## src/rtl/prog_loader.sv

```systemverilog
// Instruction-memory loader: assembles a little-endian byte stream (word count, then words)
// into BRAM writes and holds the core in reset until the load completes.
// Optional trailing XOR checksum byte: define LOADER_CHECKSUM_EN.
module prog_loader #(
    parameter logic [31:0] BASE_ADDR = 32'h0000_0000,
    parameter int unsigned MAX_WORDS = 1024
) (
    input  logic        clk,
    input  logic        rst,
    input  logic [7:0]  rx_data,
    input  logic        rx_valid,
    output logic        rx_ready,
    output logic        mem_en,
    output logic        mem_we,
    output logic [31:0] mem_addr,
    output logic [31:0] mem_di,
    output logic        core_rst,
    output logic        done,
    output logic        err
);

    localparam int unsigned WORD_W = 32;
    localparam int unsigned IDX_W  = 2;

`ifdef LOADER_CHECKSUM_EN
    typedef enum logic [2:0] {S_HDR, S_DATA, S_CSUM, S_DONE, S_ERR} state_t;
`else
    typedef enum logic [2:0] {S_HDR, S_DATA, S_DONE, S_ERR} state_t;
`endif

    state_t              state, state_n;
    logic [IDX_W-1:0]    byte_idx, byte_idx_n;
    logic [WORD_W-1:0]   shreg, shreg_n;
    logic [WORD_W-1:0]   n_words, n_words_n;
    logic [WORD_W-1:0]   word_idx, word_idx_n;
    logic [WORD_W-1:0]   asm_word;
    logic                acc;
    logic                last_byte;
    state_t              end_state;

    logic                rx_ready_n, mem_we_n, core_rst_n, done_n, err_n;
    logic [WORD_W-1:0]   mem_addr_n, mem_di_n;

`ifdef LOADER_CHECKSUM_EN
    logic [7:0]          xor_acc, xor_acc_n;
`endif

    assign acc       = rx_valid && rx_ready;
    assign last_byte = acc && (byte_idx == IDX_W'(3));

`ifdef LOADER_CHECKSUM_EN
    assign end_state = S_CSUM;
`else
    assign end_state = S_DONE;
`endif

    // Current byte dropped into its lane of the partially assembled word
    always_comb begin
        asm_word = shreg;
        case (byte_idx)
            2'd0:    asm_word[7:0]   = rx_data;
            2'd1:    asm_word[15:8]  = rx_data;
            2'd2:    asm_word[23:16] = rx_data;
            default: asm_word[31:24] = rx_data;
        endcase
    end

    always_ff @(posedge clk) begin
        if (rst) begin
            state    <= S_HDR;
            byte_idx <= '0;
            shreg    <= '0;
            n_words  <= '0;
            word_idx <= '0;
            rx_ready <= 1'b0;
            mem_en   <= 1'b0;
            mem_we   <= 1'b0;
            mem_addr <= BASE_ADDR;
            mem_di   <= '0;
            core_rst <= 1'b1;
            done     <= 1'b0;
            err      <= 1'b0;
        end else begin
            state    <= state_n;
            byte_idx <= byte_idx_n;
            shreg    <= shreg_n;
            n_words  <= n_words_n;
            word_idx <= word_idx_n;
            rx_ready <= rx_ready_n;
            mem_en   <= mem_we_n;
            mem_we   <= mem_we_n;
            mem_addr <= mem_addr_n;
            mem_di   <= mem_di_n;
            core_rst <= core_rst_n;
            done     <= done_n;
            err      <= err_n;
        end
    end

`ifdef LOADER_CHECKSUM_EN
    always_ff @(posedge clk) begin
        if (rst) xor_acc <= '0;
        else     xor_acc <= xor_acc_n;
    end
`endif

    // Next-state and next-output logic
    always_comb begin
        state_n    = state;
        byte_idx_n = byte_idx;
        shreg_n    = shreg;
        n_words_n  = n_words;
        word_idx_n = word_idx;
        mem_we_n   = 1'b0;
        mem_addr_n = mem_addr;
        mem_di_n   = mem_di;
`ifdef LOADER_CHECKSUM_EN
        xor_acc_n  = acc ? (xor_acc ^ rx_data) : xor_acc;
`endif

        if (acc && (state == S_HDR || state == S_DATA)) begin
            byte_idx_n = byte_idx + IDX_W'(1);
            shreg_n    = asm_word;
        end

        case (state)
            S_HDR: begin
                if (last_byte) begin
                    if (asm_word > WORD_W'(MAX_WORDS)) begin
                        state_n = S_ERR;
                    end else if (asm_word == '0) begin
                        state_n = end_state;
                    end else begin
                        state_n    = S_DATA;
                        n_words_n  = asm_word;
                        word_idx_n = '0;
                    end
                end
            end
            S_DATA: begin
                if (last_byte) begin
                    mem_we_n   = 1'b1;
                    mem_di_n   = asm_word;
                    mem_addr_n = BASE_ADDR + {word_idx[WORD_W-3:0], 2'b00};
                    word_idx_n = word_idx + WORD_W'(1);
                    if (word_idx + WORD_W'(1) == n_words) state_n = end_state;
                end
            end
`ifdef LOADER_CHECKSUM_EN
            S_CSUM: begin
                if (acc) state_n = (rx_data == xor_acc) ? S_DONE : S_ERR;
            end
`endif
            default: state_n = state;
        endcase

        rx_ready_n = (state_n != S_DONE) && (state_n != S_ERR);
        core_rst_n = (state != S_DONE);
        done_n     = (state == S_DONE);
        err_n      = (state_n == S_ERR);
    end

endmodule

```

## config.mk

```make
export PLATFORM = asap7
export DESIGN_NAME = prog_loader
export DESIGN_NICKNAME = d
export VERILOG_FILES = /design/src/rtl/prog_loader.sv
export SDC_FILE = /design/constraint.sdc
export NUM_CORES = 1
export LEC_CHECK = 0
export ABC_AREA = 1
export BUFFER_PORTS_ARGS = -buffer_cell BUFx2_ASAP7_75t_R
export CORE_MARGIN = 1
export CORE_UTILIZATION = 55
export CORNER = WC
export DETAILED_ROUTE_END_ITERATION = 8
export HOLD_SLACK_MARGIN = 8.0
export PLACE_DENSITY_LB_ADDON = 0.1
export SLEW_MARGIN = 10
export SYNTH_ARGS = -nofsm -noshare
export SYNTH_HDL_FRONTEND = slang
export SYNTH_SLANG_ARGS = --single-unit
```

## constraint.sdc

```tcl
# times in ps, capacitances in fF
create_clock -name clk -period 530 [get_ports clk]
set_input_delay 53 -clock clk [delete_from_list [all_inputs] [get_ports clk]]
set_output_delay 53 -clock clk [all_outputs]
set_load 2 [all_outputs]
```

After elaboration in Yosys (flattened, before gate mapping)

Cells that the tools add are included.

Add/sub/neg operators: 2
$lt $le $gt $ge: 1
Eq/ne operators: 14
Muxes and demuxes: 16
Bitwise operators: 3
Reductions and logical operators: 14

Operators by type and width:

| cell                                                   | number |
|---|---|
| 2-to-1 mux 32 bit                                      | 4 |
| case mux 32 bit (2 select lines)                       | 1 |
| adder 32 x 1 -> 32 bit (second input constant)         | 1 |
| equality test 32 bit                                   | 1 |
| > comparator 32 x 11 -> 1 bit (second input constant)  | 1 |
| zero test 32 bit                                       | 1 |
| 2-to-1 mux 8 bit                                       | 4 |
| 2-to-1 mux 3 bit                                       | 3 |
| inequality test 3 x 2 -> 1 bit (second input constant) | 3 |
| inequality test 2 bit (second input constant)          | 4 |
| equality test 3 x 2 -> 1 bit (second input constant)   | 2 |
| case mux 3 bit (2 select lines)                        | 1 |
| AND reduction 5 bit                                    | 1 |
| equality test 2 bit (second input constant)            | 2 |
| logical AND 1 bit                                      | 4 |
| 2-to-1 mux 2 bit                                       | 2 |
| AND reduction 4 bit                                    | 1 |
| equality test 3 x 1 -> 1 bit (second input constant)   | 1 |
| zero test 3 bit                                        | 1 |
| NOT 1 bit                                              | 3 |
| OR reduction 3 bit                                     | 1 |
| adder 2 x 1 -> 2 bit (second input constant)           | 1 |
| equality test 2 x 1 -> 1 bit (second input constant)   | 1 |
| zero test 2 bit                                        | 1 |
| other kinds (5)                                        | 5 |

Flip-flop bits (word level): 168
Input bits: 11
Logic and storage cells: 62

Longest topological paths before layout

Gate-level depths: netlist of run 1.

Depth after elaboration: 10
Gate-level depth with buffers: 16
Depth with buffers taken out: 16

Least setup slack after synthesis of run 1

No wires, ideal clock.

Kind: reg2reg
Start point: reg byte_idx[0]
End point: reg word_idx[8]
Data arrival time: 582.9 ps
Data required time: 500.9 ps
Slack: -82.0 ps
Cell stages (with the launch flop): 15
Buffers on the path: 2
Clock period less this slack: 612.0 ps
Cell sequence: DFFHQNx1 > INVx4 > NAND2x2 > BUFx6f > NOR2x1 > AO21x1 > NAND3x1 > NOR2x1 > NAND2x2 > NOR2x2 > AOI21x1 > NOR2x2 > BUFx3 > OA21x2 > NOR2x2

Cells in the longest elaborated chain, start to end: 6
Elaborated cells on any way between the ends: 17

Ends and longest elaborated chain:

| what                                                              | RTL line | source |
|---|---|---|
| start: declaration                                                | 32       | `logic [IDX_W-1:0] byte_idx, byte_idx_n;` |
| start signal: assignment                                          | 85       | `byte_idx <= byte_idx_n;` |
| equality test 2 bit, or another cell as far along                 | 60       | `case (byte_idx)` |
| OR reduction 3 bit (no source line)                               | --       |  |
| 2-to-1 mux 8 bit                                                  | 60       |  |
| > comparator 32 x 11 -> 1 bit or zero test 32 bit (tied branches) | 129, 131 |  |
| inequality test 2 bit (no source line)                            | --       |  |
| AND reduction 5 bit (no source line) *                            | --       |  |
| end signal: assignment                                            | 88       | `word_idx <= word_idx_n;` |
| end: declaration                                                  | 35       | `logic [WORD_W-1:0] word_idx, word_idx_n;` |

Mark *: on every way between the ends. The rest lies on a longest branch, timed or not.
A chain may end at the register's enable or synchronous reset.

Worst setup path after layout of run 1

Start point: reg byte_idx[0]
End point: reg word_idx[25]

Same word-level chain as after synthesis.

==> results of run 1 <==
## cell usage in the layout (no fill, tap or decap), drive strengths merged
cell	count
NOR3	5
BUF	304
OAI21	72
AOI22	1
OA21	151
AOI21	79
NAND2	150
NAND3	24
AO21	42
DFFHQN	167
AND4	2
OR2	6
OR3	8
TIELO	2
XOR2	24
AOI211	2
INV	196
OR4	2
AND2	21
CKINVDC	7
NOR2	143
OA211	9
AND3	36
## cell families (layout without fill, tap and decap cells)
kind of cell	Yosys count	in the layout	synth area share, %
and+or+nand+nor	396	397	26.67
AOI/OAI and AO/OA	356	356	26.77
buffers and inverters	259	507	9.747
DFF	167	167	34.09
xor gates and xnor gates	24	24	2.694
other	1	2	0.03062
## how the worst min path moves through the flow
stage | end | slack [ps] | cells past startpoint
floorplan | shreg[15] | 70 | 2
global placement | mem_di[14] | 78 | 1
detailed placement | mem_di[14] | 78 | 1
CTS | n_words[1] | 10 | 4
global route | n_words[1] | 9 | 4
finish | n_words[1] | 14 | 4
## power breakdown
| part | internal (mW) | switching [mW] | leakage, nW |
|---|---|---|---|
| Combinational | 0.0278 | 0.0344 | 2060 |
| Sequential | 0.299 | 0.00263 | 427 |
| Clock | 0.162 | 0.132 | 124 |
## per-layer routing
metal | part of all wire [%] | vias up
M4 | 7.4 | 70
M1 | - | 4282
M6 | 0 | 0
M5 | 1.8 | 0
M2 | 39 | 5652
M7 | 0 | -
M3 | 52 | 438
## critical path, cell delays in order, from the launching register on
cell      delay, ps
DFFHQNx2        123
INVx4            36
NAND2x2          25
BUFx6f           33
NAND2x1          15
OA21x2           38
NOR2x1           22
NAND3x1          23
NOR2x1           30
NAND2x2          28
NOR2x2           25
AOI21x1          34
NOR2x2           32
BUFx6f           40
BUFx3            35
NAND2x1          18
AOI21x1          16
## sequential cells by signal, summed over array words and instances (netlist names)
| name | cells |
|---|---|
| err | 1 |
| shreg | 32 |
| byte_idx | 2 |
| done | 1 |
| mem_we | 1 |
| state | 2 |
| mem_addr | 30 |
| rx_ready | 1 |
| n_words | 32 |
| mem_di | 32 |
| word_idx | 32 |
| core_rst | 1 |
## cell type report
cell class                      count  area, sq um  share of cell area, %
Tie cell                            2      0.08748                0.05010
Tap cell                          118        3.441                  1.970
Sequential cell                   167        48.71                  27.90
Multi-Input combinational cell    777        81.94                  46.92
Timing Repair Buffer              284        24.38                  13.96
Clock buffer                       20        4.680                  2.680
Clock inverter                     11        2.741                  1.570
Inverter                          192        8.646                  4.951
## stage by stage
| stage | instance area, sq um | power, mW | instances |
|---|---|---|---|
| after floorplan | 144.3 | 0.3613 | 1204 |
| after global placement | 163.3 | 0.3744 | 1517 |
| after detailed placement | 163.3 | 0.3746 | 1517 |
| after CTS | 173.6 | 0.6615 | 1566 |
| after global routing | 174.6 | 0.6750 | 1571 |
| final | 174.6 | 0.6611 | 1571 |
## what timing repair did
item | in CTS | in global routing
hold endpoints to repair | 22 | 0
pin swaps | 11 | 4
gates resized for setup | 28 | 11
endpoints found under the setup margin | 68 | 120
hold buffers | 2 | 0
gates cloned | 3 | 0
setup buffers | 13 | 5
==> qor.txt, run 1 <==
status -> finished, violations left
failing checks -> negative setup slack
CTS tree -> done
M2 wire length -> 1148 microns
Starting Density -> 55.92%
Worst Max-Slew Pin Slew -> 233.5 ps
crit path time final -> 595.1 ps
global-route M2 utilization -> 25.27%
Final HPWL DP -> 2191 microns
Clock Sinks -> 167
fraction of layout cells with a size suffix above 1 -> 40.19%
Max-slew headroom -> 27.04%
pre-CTS setup slack -> -76.53 ps
Ports -> 81
ranking of synthesized cells by area -> DFFHQNx1, OA21x2, NAND2x1
Root Driver -> BUFx4
die height -> 18.12 microns
VDD IR max -> 0.002190 V
startpoint class of the critical path -> flip-flop
DR WL/cell -> 1.875 microns
maximum root-to-sink buffer count -> 2
DIE AREA -> 328.2 sq um
RSZ-0062 raised after global routing -> true
clock-pin transition on the worst setup and hold timing paths -> 28 ps
# nets final -> 1452
global placer's final weighted congestion -> 0.5990
Syn Inst Count -> 1203
CP Class -> reg2reg
Hold Slack -> 13.70 ps
Congestion Overflow GR -> 0
Worst R2R Start -> byte_idx[0]
fillers -> 1387
Pre-antenna DRT Iters -> 4
routed wire length -> 2945 microns
final slew viol count -> 0
pwr/cell area -> 3786 nW/um^2
ys flop type -> DFFHQNx1
HP Class -> in2reg
Max Clock Skew -> 9.982 ps
Req. time, crit path -> 642 ps
htree depth -> 4
core area -> 255.5 sq um
R2R Path End -> word_idx[25]
worst setup path end -> word_idx[25]
leading area contributor after synthesis -> DFFHQNx1
vias post-DR -> 10440
GR Util M4 -> 2.361%
ys async rst share -> 0%
top post-synthesis cells by count -> INVx1, DFFHQNx1, OA21x2
setup violators final -> 68
fmax -> 1.680 GHz
Layout area overhead -> 22.24%
final worst slack -> -65.06 ps
die width -> 18.12 microns
Worst EP arrival -> 707 ps
r2r setup slk -> -65 ps
most frequent cell after synthesis -> INVx1
Netlist Area Pre-Place -> 142.9 sq um
Reg2Reg Depth -> 16
vias in the first global route -> 9856
fin util -> 68.35%
CTS Buf Count -> 17
register area share after synthesis -> 34.09%
gr busiest metal -> M2
Synth Warn # -> 1
Skew-Pair Late Insertion Delay -> 129 ps
post-route clock period utilization -> 112.3%
Vias/cell -> 6.647
mean area per synthesized cell -> 0.1187 sq um
WL M4 -> 218 microns
Worst setup EP type -> flip-flop
Final ANT Viol Nets -> 0
setup tns final -> -3538 ps
row count -> 59
Worst Setup SP -> byte_idx[0]
Worst Hold Launch -> rx_data[1]
largest net degree at the start of global routing -> 58
M3 routed WL -> 1524 microns
number of I/O port buffers -> 78
Total GRT Usage -> 11.23%
highest net fanout along the worst path -> 12
GR Layer Usage M3 -> 24.46%
count of state elements after synthesis -> 167
DRT iter0 DRCs -> 105
Max Cap Violations -> 0
first-pass GRT wire length -> 4743 microns
LEAKAGE -> 2612 nW
diode count -> 0
number of distinct library cells after synthesis -> 29
Final Hold Fails -> 0
DR DRC count -> 0
Synth top area share -> 34.09%
Note: power is estimated with default switching activity, not from simulation.
==> run 2: changes to the inputs <==
ABC_AREA = unset   (was 1)
==> run 2 against run 1 <==
  * The flow still finishes with violations (negative setup slack)
  * Combinational power down 8.6%
  * Sequential share of layout area rose by 4.3 points
  * Clock-buffer cell count up 1
  * Synthesized cell count down 9.5%
  * Flip-flop and latch count did not move
  * Global-route usage decreased by 0.54 points
  * Via count decreased by 11%
  * Total power is 3.5% lower
  * Clock power shrank 5%
  * Worst hold slack improved by 3.2 ps
  * Critical path depth fell by 6
==> qor.txt, run 2 <==
status -> finished, violations left
failing checks -> negative setup slack
top post-synthesis cells by count -> DFFHQNx1, BUFx2, INVx1
die height -> 17.53 microns (-3.2%)
setup violators final -> 67 (-1.5%)
DRT iter0 DRCs -> 198 (+89%)
critical path, cell by cell -> OR5x1 -> OR3x1 -> BUFx6f -> OR3x1 -> AO21x1 -> XNOR2x2 -> AND5x1 -> AND4x2 -> BUFx6f -> NOR3x1
Worst Max-Slew Pin Slew -> 231.5 ps (-1.920 ps)
Post-Place Cell Area -> 141.6 sq um (-13%)
Max Cap Violations -> 0 (unchanged)
Root Driver -> BUFx4
RSZ-0062 raised after global routing -> true
Syn Inst Count -> 1089 (-9.5%)
Netlist Area Pre-Place -> 132.6 sq um (-7.1%)
fin util -> 63.50% (-4.9 points)
LEAKAGE -> 2256 nW (-14%)
Starting Density -> 55.61% (-0.30 points)
Final Hold Fails -> 0 (unchanged)
setup tns final -> -2230 ps (+1308 ps)
Pre-antenna DRT Iters -> 4 (unchanged)
number of distinct library cells after synthesis -> 40 (+38%)
die width -> 17.53 microns (-3.2%)
diode count -> 0 (unchanged)
leading area contributor after synthesis -> DFFHQNx1
final worst slack -> -68.04 ps (-2.973 ps)
Worst EP arrival -> 708 ps (about the same)
VDD IR max -> 0.001885 V (-14%)
post-route clock period utilization -> 112.8% (+0.56 points)
vias post-DR -> 9302 (-11%)
fraction of layout cells with a size suffix above 1 -> 43.82% (+3.6 points)
routed wire length -> 2701 microns (-8.3%)
clock-pin transition on the worst setup and hold timing paths -> 26 ps (-2 ps)
DIE AREA -> 307.3 sq um (-6.4%)
DR DRC count -> 0 (unchanged)
worst path bufs/invs -> 2 (-2)
Vias/cell -> 7.090 (+6.7%)
Worst setup EP type -> flip-flop
largest net degree at the start of global routing -> 65 (+12%)
highest net fanout along the worst path -> 11 (-1)
Clock Sinks -> 167 (unchanged)
CP top delay family -> simple AND/OR/NAND/NOR gates
slowest stage cell, crit path -> OR5x1
Final ANT Viol Nets -> 0 (unchanged)
core area -> 238.5 sq um (-6.6%)
row count -> 57 (-3.4%)
most frequent cells in the layout -> BUFx2, DFFHQNx1, INVx1
Crit path largest cell delay -> 89 ps (-34 ps)
Max-slew headroom -> 27.64% (+0.60 points)
ys flop type -> DFFHQNx1
register area share after synthesis -> 36.71% (+2.6 points)
DR WL/cell -> 2.059 microns (+9.8%)
pwr/cell area -> 4211 nW/um^2 (+11%)
Synth top area share -> 36.71% (+2.6 points)
most frequent cell after synthesis -> DFFHQNx1
Req. time, crit path -> 640 ps (-2 ps)
Congestion Overflow GR -> 0 (unchanged)
number of I/O port buffers -> 78 (unchanged)
CP Class -> reg2reg
htree depth -> 4 (unchanged)
Layout area overhead -> 14.18%
final slew viol count -> 0 (unchanged)
most common cell after layout, fill and taps aside -> BUFx2
HP Class -> in2reg
startpoint class of the critical path -> flip-flop
mean area per synthesized cell -> 0.1218 sq um (+2.6%)
vias in the first global route -> 8521 (-14%)
Synth Warn # -> 1 (unchanged)
Final HPWL DP -> 1934 microns (-12%)
Max Clock Skew -> 11.44 ps (+1.459 ps)
fmax -> 1.672 GHz (-0.50%)
Hold Slack -> 16.86 ps (+3.159 ps)
CTS Buf Count -> 17 (unchanged)
Total GRT Usage -> 10.69% (-0.54 points)
count of state elements after synthesis -> 167 (unchanged)
pre-CTS setup slack -> -56.98 ps (+19.55 ps)
ranking of synthesized cells by area -> DFFHQNx1, BUFx2, OA211x2
Post-Layout Inst Area -> 151.5 sq um (-13%)
first-pass GRT wire length -> 4216 microns (-11%)
crit path time final -> 598.0 ps (+2.973 ps)
ys async rst share -> 0% (unchanged)
global placer's final weighted congestion -> 0.6022 (+0.53%)
# nets final -> 1196 (-18%)
Skew-Pair Late Insertion Delay -> 129 ps (about the same)
maximum root-to-sink buffer count -> 2 (unchanged)
Ports -> 81 (unchanged)
CTS tree -> done
==> run 2: changes by cell type in the layout (fill, tap and decap cells not counted), moves of 22 or more <==
cell	previous run	this run
INVx1	185	130
OR4x1	2	24
BUFx2	230	198
OA21x2	151	31
OA211x2	9	99
XNOR2x2	0	30
AOI21x1	79	7
NAND2x1	123	88
OAI21x1	72	18
NOR2x1	122	62
==> run 2: final timing paths <==
kind	startpoint	end	slack, ps	depth (start not counted)
setup / recovery	word_idx[4]	rx_ready	-68	10
hold / removal	rst	word_idx[29]	17	4
setup reg to reg	word_idx[4]	rx_ready	-68	10
hold reg to reg	n_words[22]	n_words[22]	83	1
==> run 2: layout make-up <==
cell class | count | area (sq um)
well taps | 114 | 3.324
inverters | 133 | 5.934
clock inverters | 11 | 1.779
clock buffers | 21 | 4.564
tie cells | 2 | 0.08748
multi-input cells | 613 | 65.64
flip-flops and latches | 167 | 48.70
fillers | 1275 | 87.06
repair buffers | 251 | 21.43
==> run 2: repair_timing <==
item / CTS / global route
hold buffers: 3 / 2
setup buffers: 8 / 6
gates resized for setup: 35 / 8
gates cloned: 5 / 1
endpoints found under the hold margin: 6 / 3
endpoints found under the setup margin: 66 / 66
pin swaps: 19 / 15
==> run 2: cells by family after synthesis <==
| family | Yosys count | synth area share (%) |
|---|---|---|
| other | 1 | 0.03297 |
| buffers and inverters | 308 | 14.45 |
| AND/OR/NAND/NOR | 333 | 23.44 |
| XOR/XNOR | 44 | 5.320 |
| flip-flops | 167 | 36.71 |
| AO/OA/AOI/OAI | 236 | 20.04 |
==> run 2: metrics by stage <==
step	std cells	total power [mW]
6_report	1312	0.6378
5_1_grt	1312	0.6508
4_1_cts	1305	0.6378
3_5_place_dp	1257	0.3641
3_3_place_gp	1257	0.3642
2_1_floorplan	1090	0.3534
==> run 2: worst register-to-register path: stages, from the launching register on <==
cell      delay [ps]
DFFHQNx1          81
OR5x1             89
OR3x1             59
BUFx6f            39
OR3x1             60
AO21x1            44
XNOR2x2           45
AND5x1            55
AND4x2            60
BUFx6f            30
NOR3x1            19
==> run 2: power by group <==
group / internal [mW] / total (mW) / switching, mW
Clock: 0.154 / 0.279 / 0.125
Combinational: 0.0267 / 0.0588 / 0.0303
Sequential: 0.298 / 0.300 / 0.00199
Total: 0.478 / 0.638 / 0.157
==> run 2: routing by layer <==
metal	vias up	routed length [microns]	GRT usage [%]
M6	0	0	0
M5	0	66	2.483
M3	415	1415	23.29
M7	-	0	0
M1	3748	-	-
M4	76	189	2.566
M2	5063	1030	23.35
==> run 3: changes to the inputs <==
CORE_UTILIZATION = 37   (was 55)
==> run 3 against run 2 <==
  * The run still ends with negative setup slack unresolved
  * Global-route usage fell by 2.1 points
  * Register-to-register slack improved by 12 ps
  * Clock power rose by 10%
  * Die area rose by 43%
  * Total power rose by 5.2%
  * Critical path depth fell by 1
  * Cell area rose by 2.8%
  * Worst hold slack improved by 2.0 ps
  * Non-clock buffer count rose by 17
  * Setup slack improved by 12 ps
  * Via count rose by 0.34%
  * Critical path type unchanged
  * Largest cell class unchanged
  * Largest power group is now clock
==> qor.txt, run 3 (synthesized netlist as in run 2, its figures left out) <==
status -> finished, violations left
failing checks -> negative setup slack
Crit path largest cell delay -> 86 ps (-3 ps)
Gate power share -> 9.4% (+0.2 points)
largest net degree at the start of global routing -> 78 (+20%)
Layout area overhead -> 17.42%
CP top delay family -> simple AND/OR/NAND/NOR gates
critical path, cell by cell -> OR5x1 -> BUFx6f -> OR3x1 -> OR3x1 -> AO21x1 -> XNOR2x2 -> AND5x1 -> AND4x2 -> OA21x2
Clock Sinks -> 167 (unchanged)
CP Class -> reg2reg
Congestion Overflow GR -> 0 (unchanged)
die height -> 20.93 microns (+19%)
fin util -> 44.24% (-19 points)
Req. time, crit path -> 636 ps (-4 ps)
switch share -> 22.14% (-2.5 points)
# nets final -> 1214 (+1.5%)
slowest stage cell, crit path -> OR5x1
vias in the first global route -> 8719 (+2.3%)
number of I/O port buffers -> 78 (unchanged)
worst path bufs/invs -> 1 (-1)
die width -> 20.93 microns (+19%)
first-pass GRT wire length -> 4680 microns (+11%)
Post-Place Cell Area -> 143.4 sq um (+1.3%)
pwr/cell area -> 4307 nW/um^2 (+2.3%)
HP Class -> in2reg
Seq pwr share -> 44.8% (-2.3 points)
Post-Layout Inst Area -> 155.8 sq um (+2.8%)
fraction of layout cells with a size suffix above 1 -> 46.55% (+2.7 points)
CTS tree -> done
post-route clock period utilization -> 110.6% (-2.2 points)
Root Driver -> BUFx4
Clock power frac -> 45.8% (+2.1 points)
highest net fanout along the worst path -> 9 (-2)
routed wire length -> 3030 microns (+12%)
global placer's final weighted congestion -> 0.5547 (-7.9%)
setup violators final -> 66 (-1.5%)
Ports -> 81 (unchanged)
Switch Pwr -> 148.6 uW (-5.6%)
Skew-Pair Late Insertion Delay -> 128 ps (about the same)
Vias/cell -> 6.894 (-2.8%)
row count -> 69 (+21%)
clock-pin transition on the worst setup and hold timing paths -> 24 ps (-2 ps)
vias post-DR -> 9334 (+0.34%)
fmax -> 1.706 GHz (+2.0%)
GR Util M4 -> 2.404% (-0.16 points)
Total GRT Usage -> 8.548% (-2.1 points)
diode count -> 0 (unchanged)
Worst setup EP type -> flip-flop
DIE AREA -> 438.2 sq um (+43%)
LEAKAGE -> 2352 nW (+4.3%)
htree depth -> 4 (unchanged)
crit path time final -> 586.3 ps (-11.73 ps)
Max Clock Skew -> 8.444 ps (-2.996 ps)
gr busiest metal -> M2
GR Layer Usage M3 -> 17.95% (-5.3 points)
Pint -> 520.0 uW (+8.7%)
RSZ-0062 raised after global routing -> true
startpoint class of the critical path -> flip-flop
most frequent cells in the layout -> BUFx2, DFFHQNx1, INVx1
Worst EP arrival -> 692 ps (-15 ps)
Final ANT Viol Nets -> 0 (unchanged)
DRT iter0 DRCs -> 218 (+10%)
Worst Max-Slew Pin Slew -> 227.9 ps (-3.669 ps)
core area -> 352.1 sq um (+48%)
Max-slew headroom -> 28.79% (+1.1 points)
final slew viol count -> 0 (unchanged)
Final HPWL DP -> 2210 microns (+14%)
maximum root-to-sink buffer count -> 2 (unchanged)
final worst slack -> -56.30 ps (+11.73 ps)
VDD IR max -> 0.002176 V (+15%)
Crit path top cell by count -> OR3x1
global-route M2 utilization -> 19.32% (-4.0 points)
Starting Density -> 37.67% (-18 points)
most common cell after layout, fill and taps aside -> BUFx2
Final Hold Fails -> 0 (unchanged)
DR DRC count -> 0 (unchanged)
CTS Buf Count -> 17 (unchanged)
DR WL/cell -> 2.238 microns (+8.7%)
Pre-antenna DRT Iters -> 4 (unchanged)
Max Cap Violations -> 0 (unchanged)
run 3: cell types whose count changed in the layout (fill, tap and decap cells not counted), sizes merged:
cell	delta
BUF	+24
CKINVDC	-3
INV	-3
run 3: repair_timing:
item	CTS	global route
endpoints found under the hold margin	4	0
cloned	6	0
setup buffers	15	5
pin swaps	26	13
hold buffers	4	0
gates resized for setup	71	15
endpoints found under the setup margin	68	98
run 3: cell type report:
class | instances | area (sq um)
tie cells | 2 | 0.08748
well taps | 138 | 4.024
multi-input cells | 613 | 67.08
inverters | 133 | 5.992
repair buffers | 268 | 23.31
clock buffers | 28 | 6.094
clock inverters | 4 | 0.3645
fillers | 1794 | 196.3
repair inverters | 1 | 0.08748
flip-flops and latches | 167 | 48.71
run 3: worst reg2reg max path: stages (launching register included):
cell,delay (ps)
DFFHQNx1,81
OR5x1,86
BUFx6f,40
OR3x1,56
OR3x1,59
AO21x1,39
XNOR2x2,45
AND5x1,60
AND4x2,62
OA21x2,36
run 3: through the flow:
step	std cells	hold WS [ps]	setup TNS, ps	power, mW	worst slack (ps)
global route	1354	9.408	-2766	0.6879	-69.49
finish	1354	18.89	-1890	0.6709	-56.30
floorplan	1090	81.00	-350.6	0.3534	-87.05
detailed placement	1293	83.04	-2322	0.3647	-57.30
CTS	1350	12.40	-1839	0.6744	-56.37
global placement	1293	83.39	-2088	0.3648	-53.99
run 3: power groups by stage:
stage                     Clock, mW  Combinational [mW]  Sequential, mW
after detailed placement          0              0.0538           0.311
after CTS                     0.311              0.0622           0.301
after global placement            0              0.0538           0.311
after global routing          0.321              0.0662           0.301
after floorplan                   0              0.0432           0.310
final                         0.307              0.0629           0.301
run 3: routing by layer:
| metal | up-vias | wire, microns | share of wire, % |
|---|---|---|---|
| M3 | 328 | 1528 | 50 |
| M1 | 3784 | - | - |
| M6 | 0 | 0 | 0 |
| M5 | 0 | 50 | 1.7 |
| M7 | - | 0 | 0 |
| M2 | 5171 | 1290 | 43 |
| M4 | 51 | 160 | 5.3 |
run 3: path summary, 6_finish.rpt:
path / start / to / slack [ps] / cells after the start
hold / removal: rx_data[6] / shreg[22] / 19 / 3
setup reg to reg: word_idx[4] / state[1] / -56 / 9
hold reg to reg: mem_addr[24] / mem_addr[24] / 85 / 1
setup / recovery: word_idx[4] / state[1] / -56 / 9
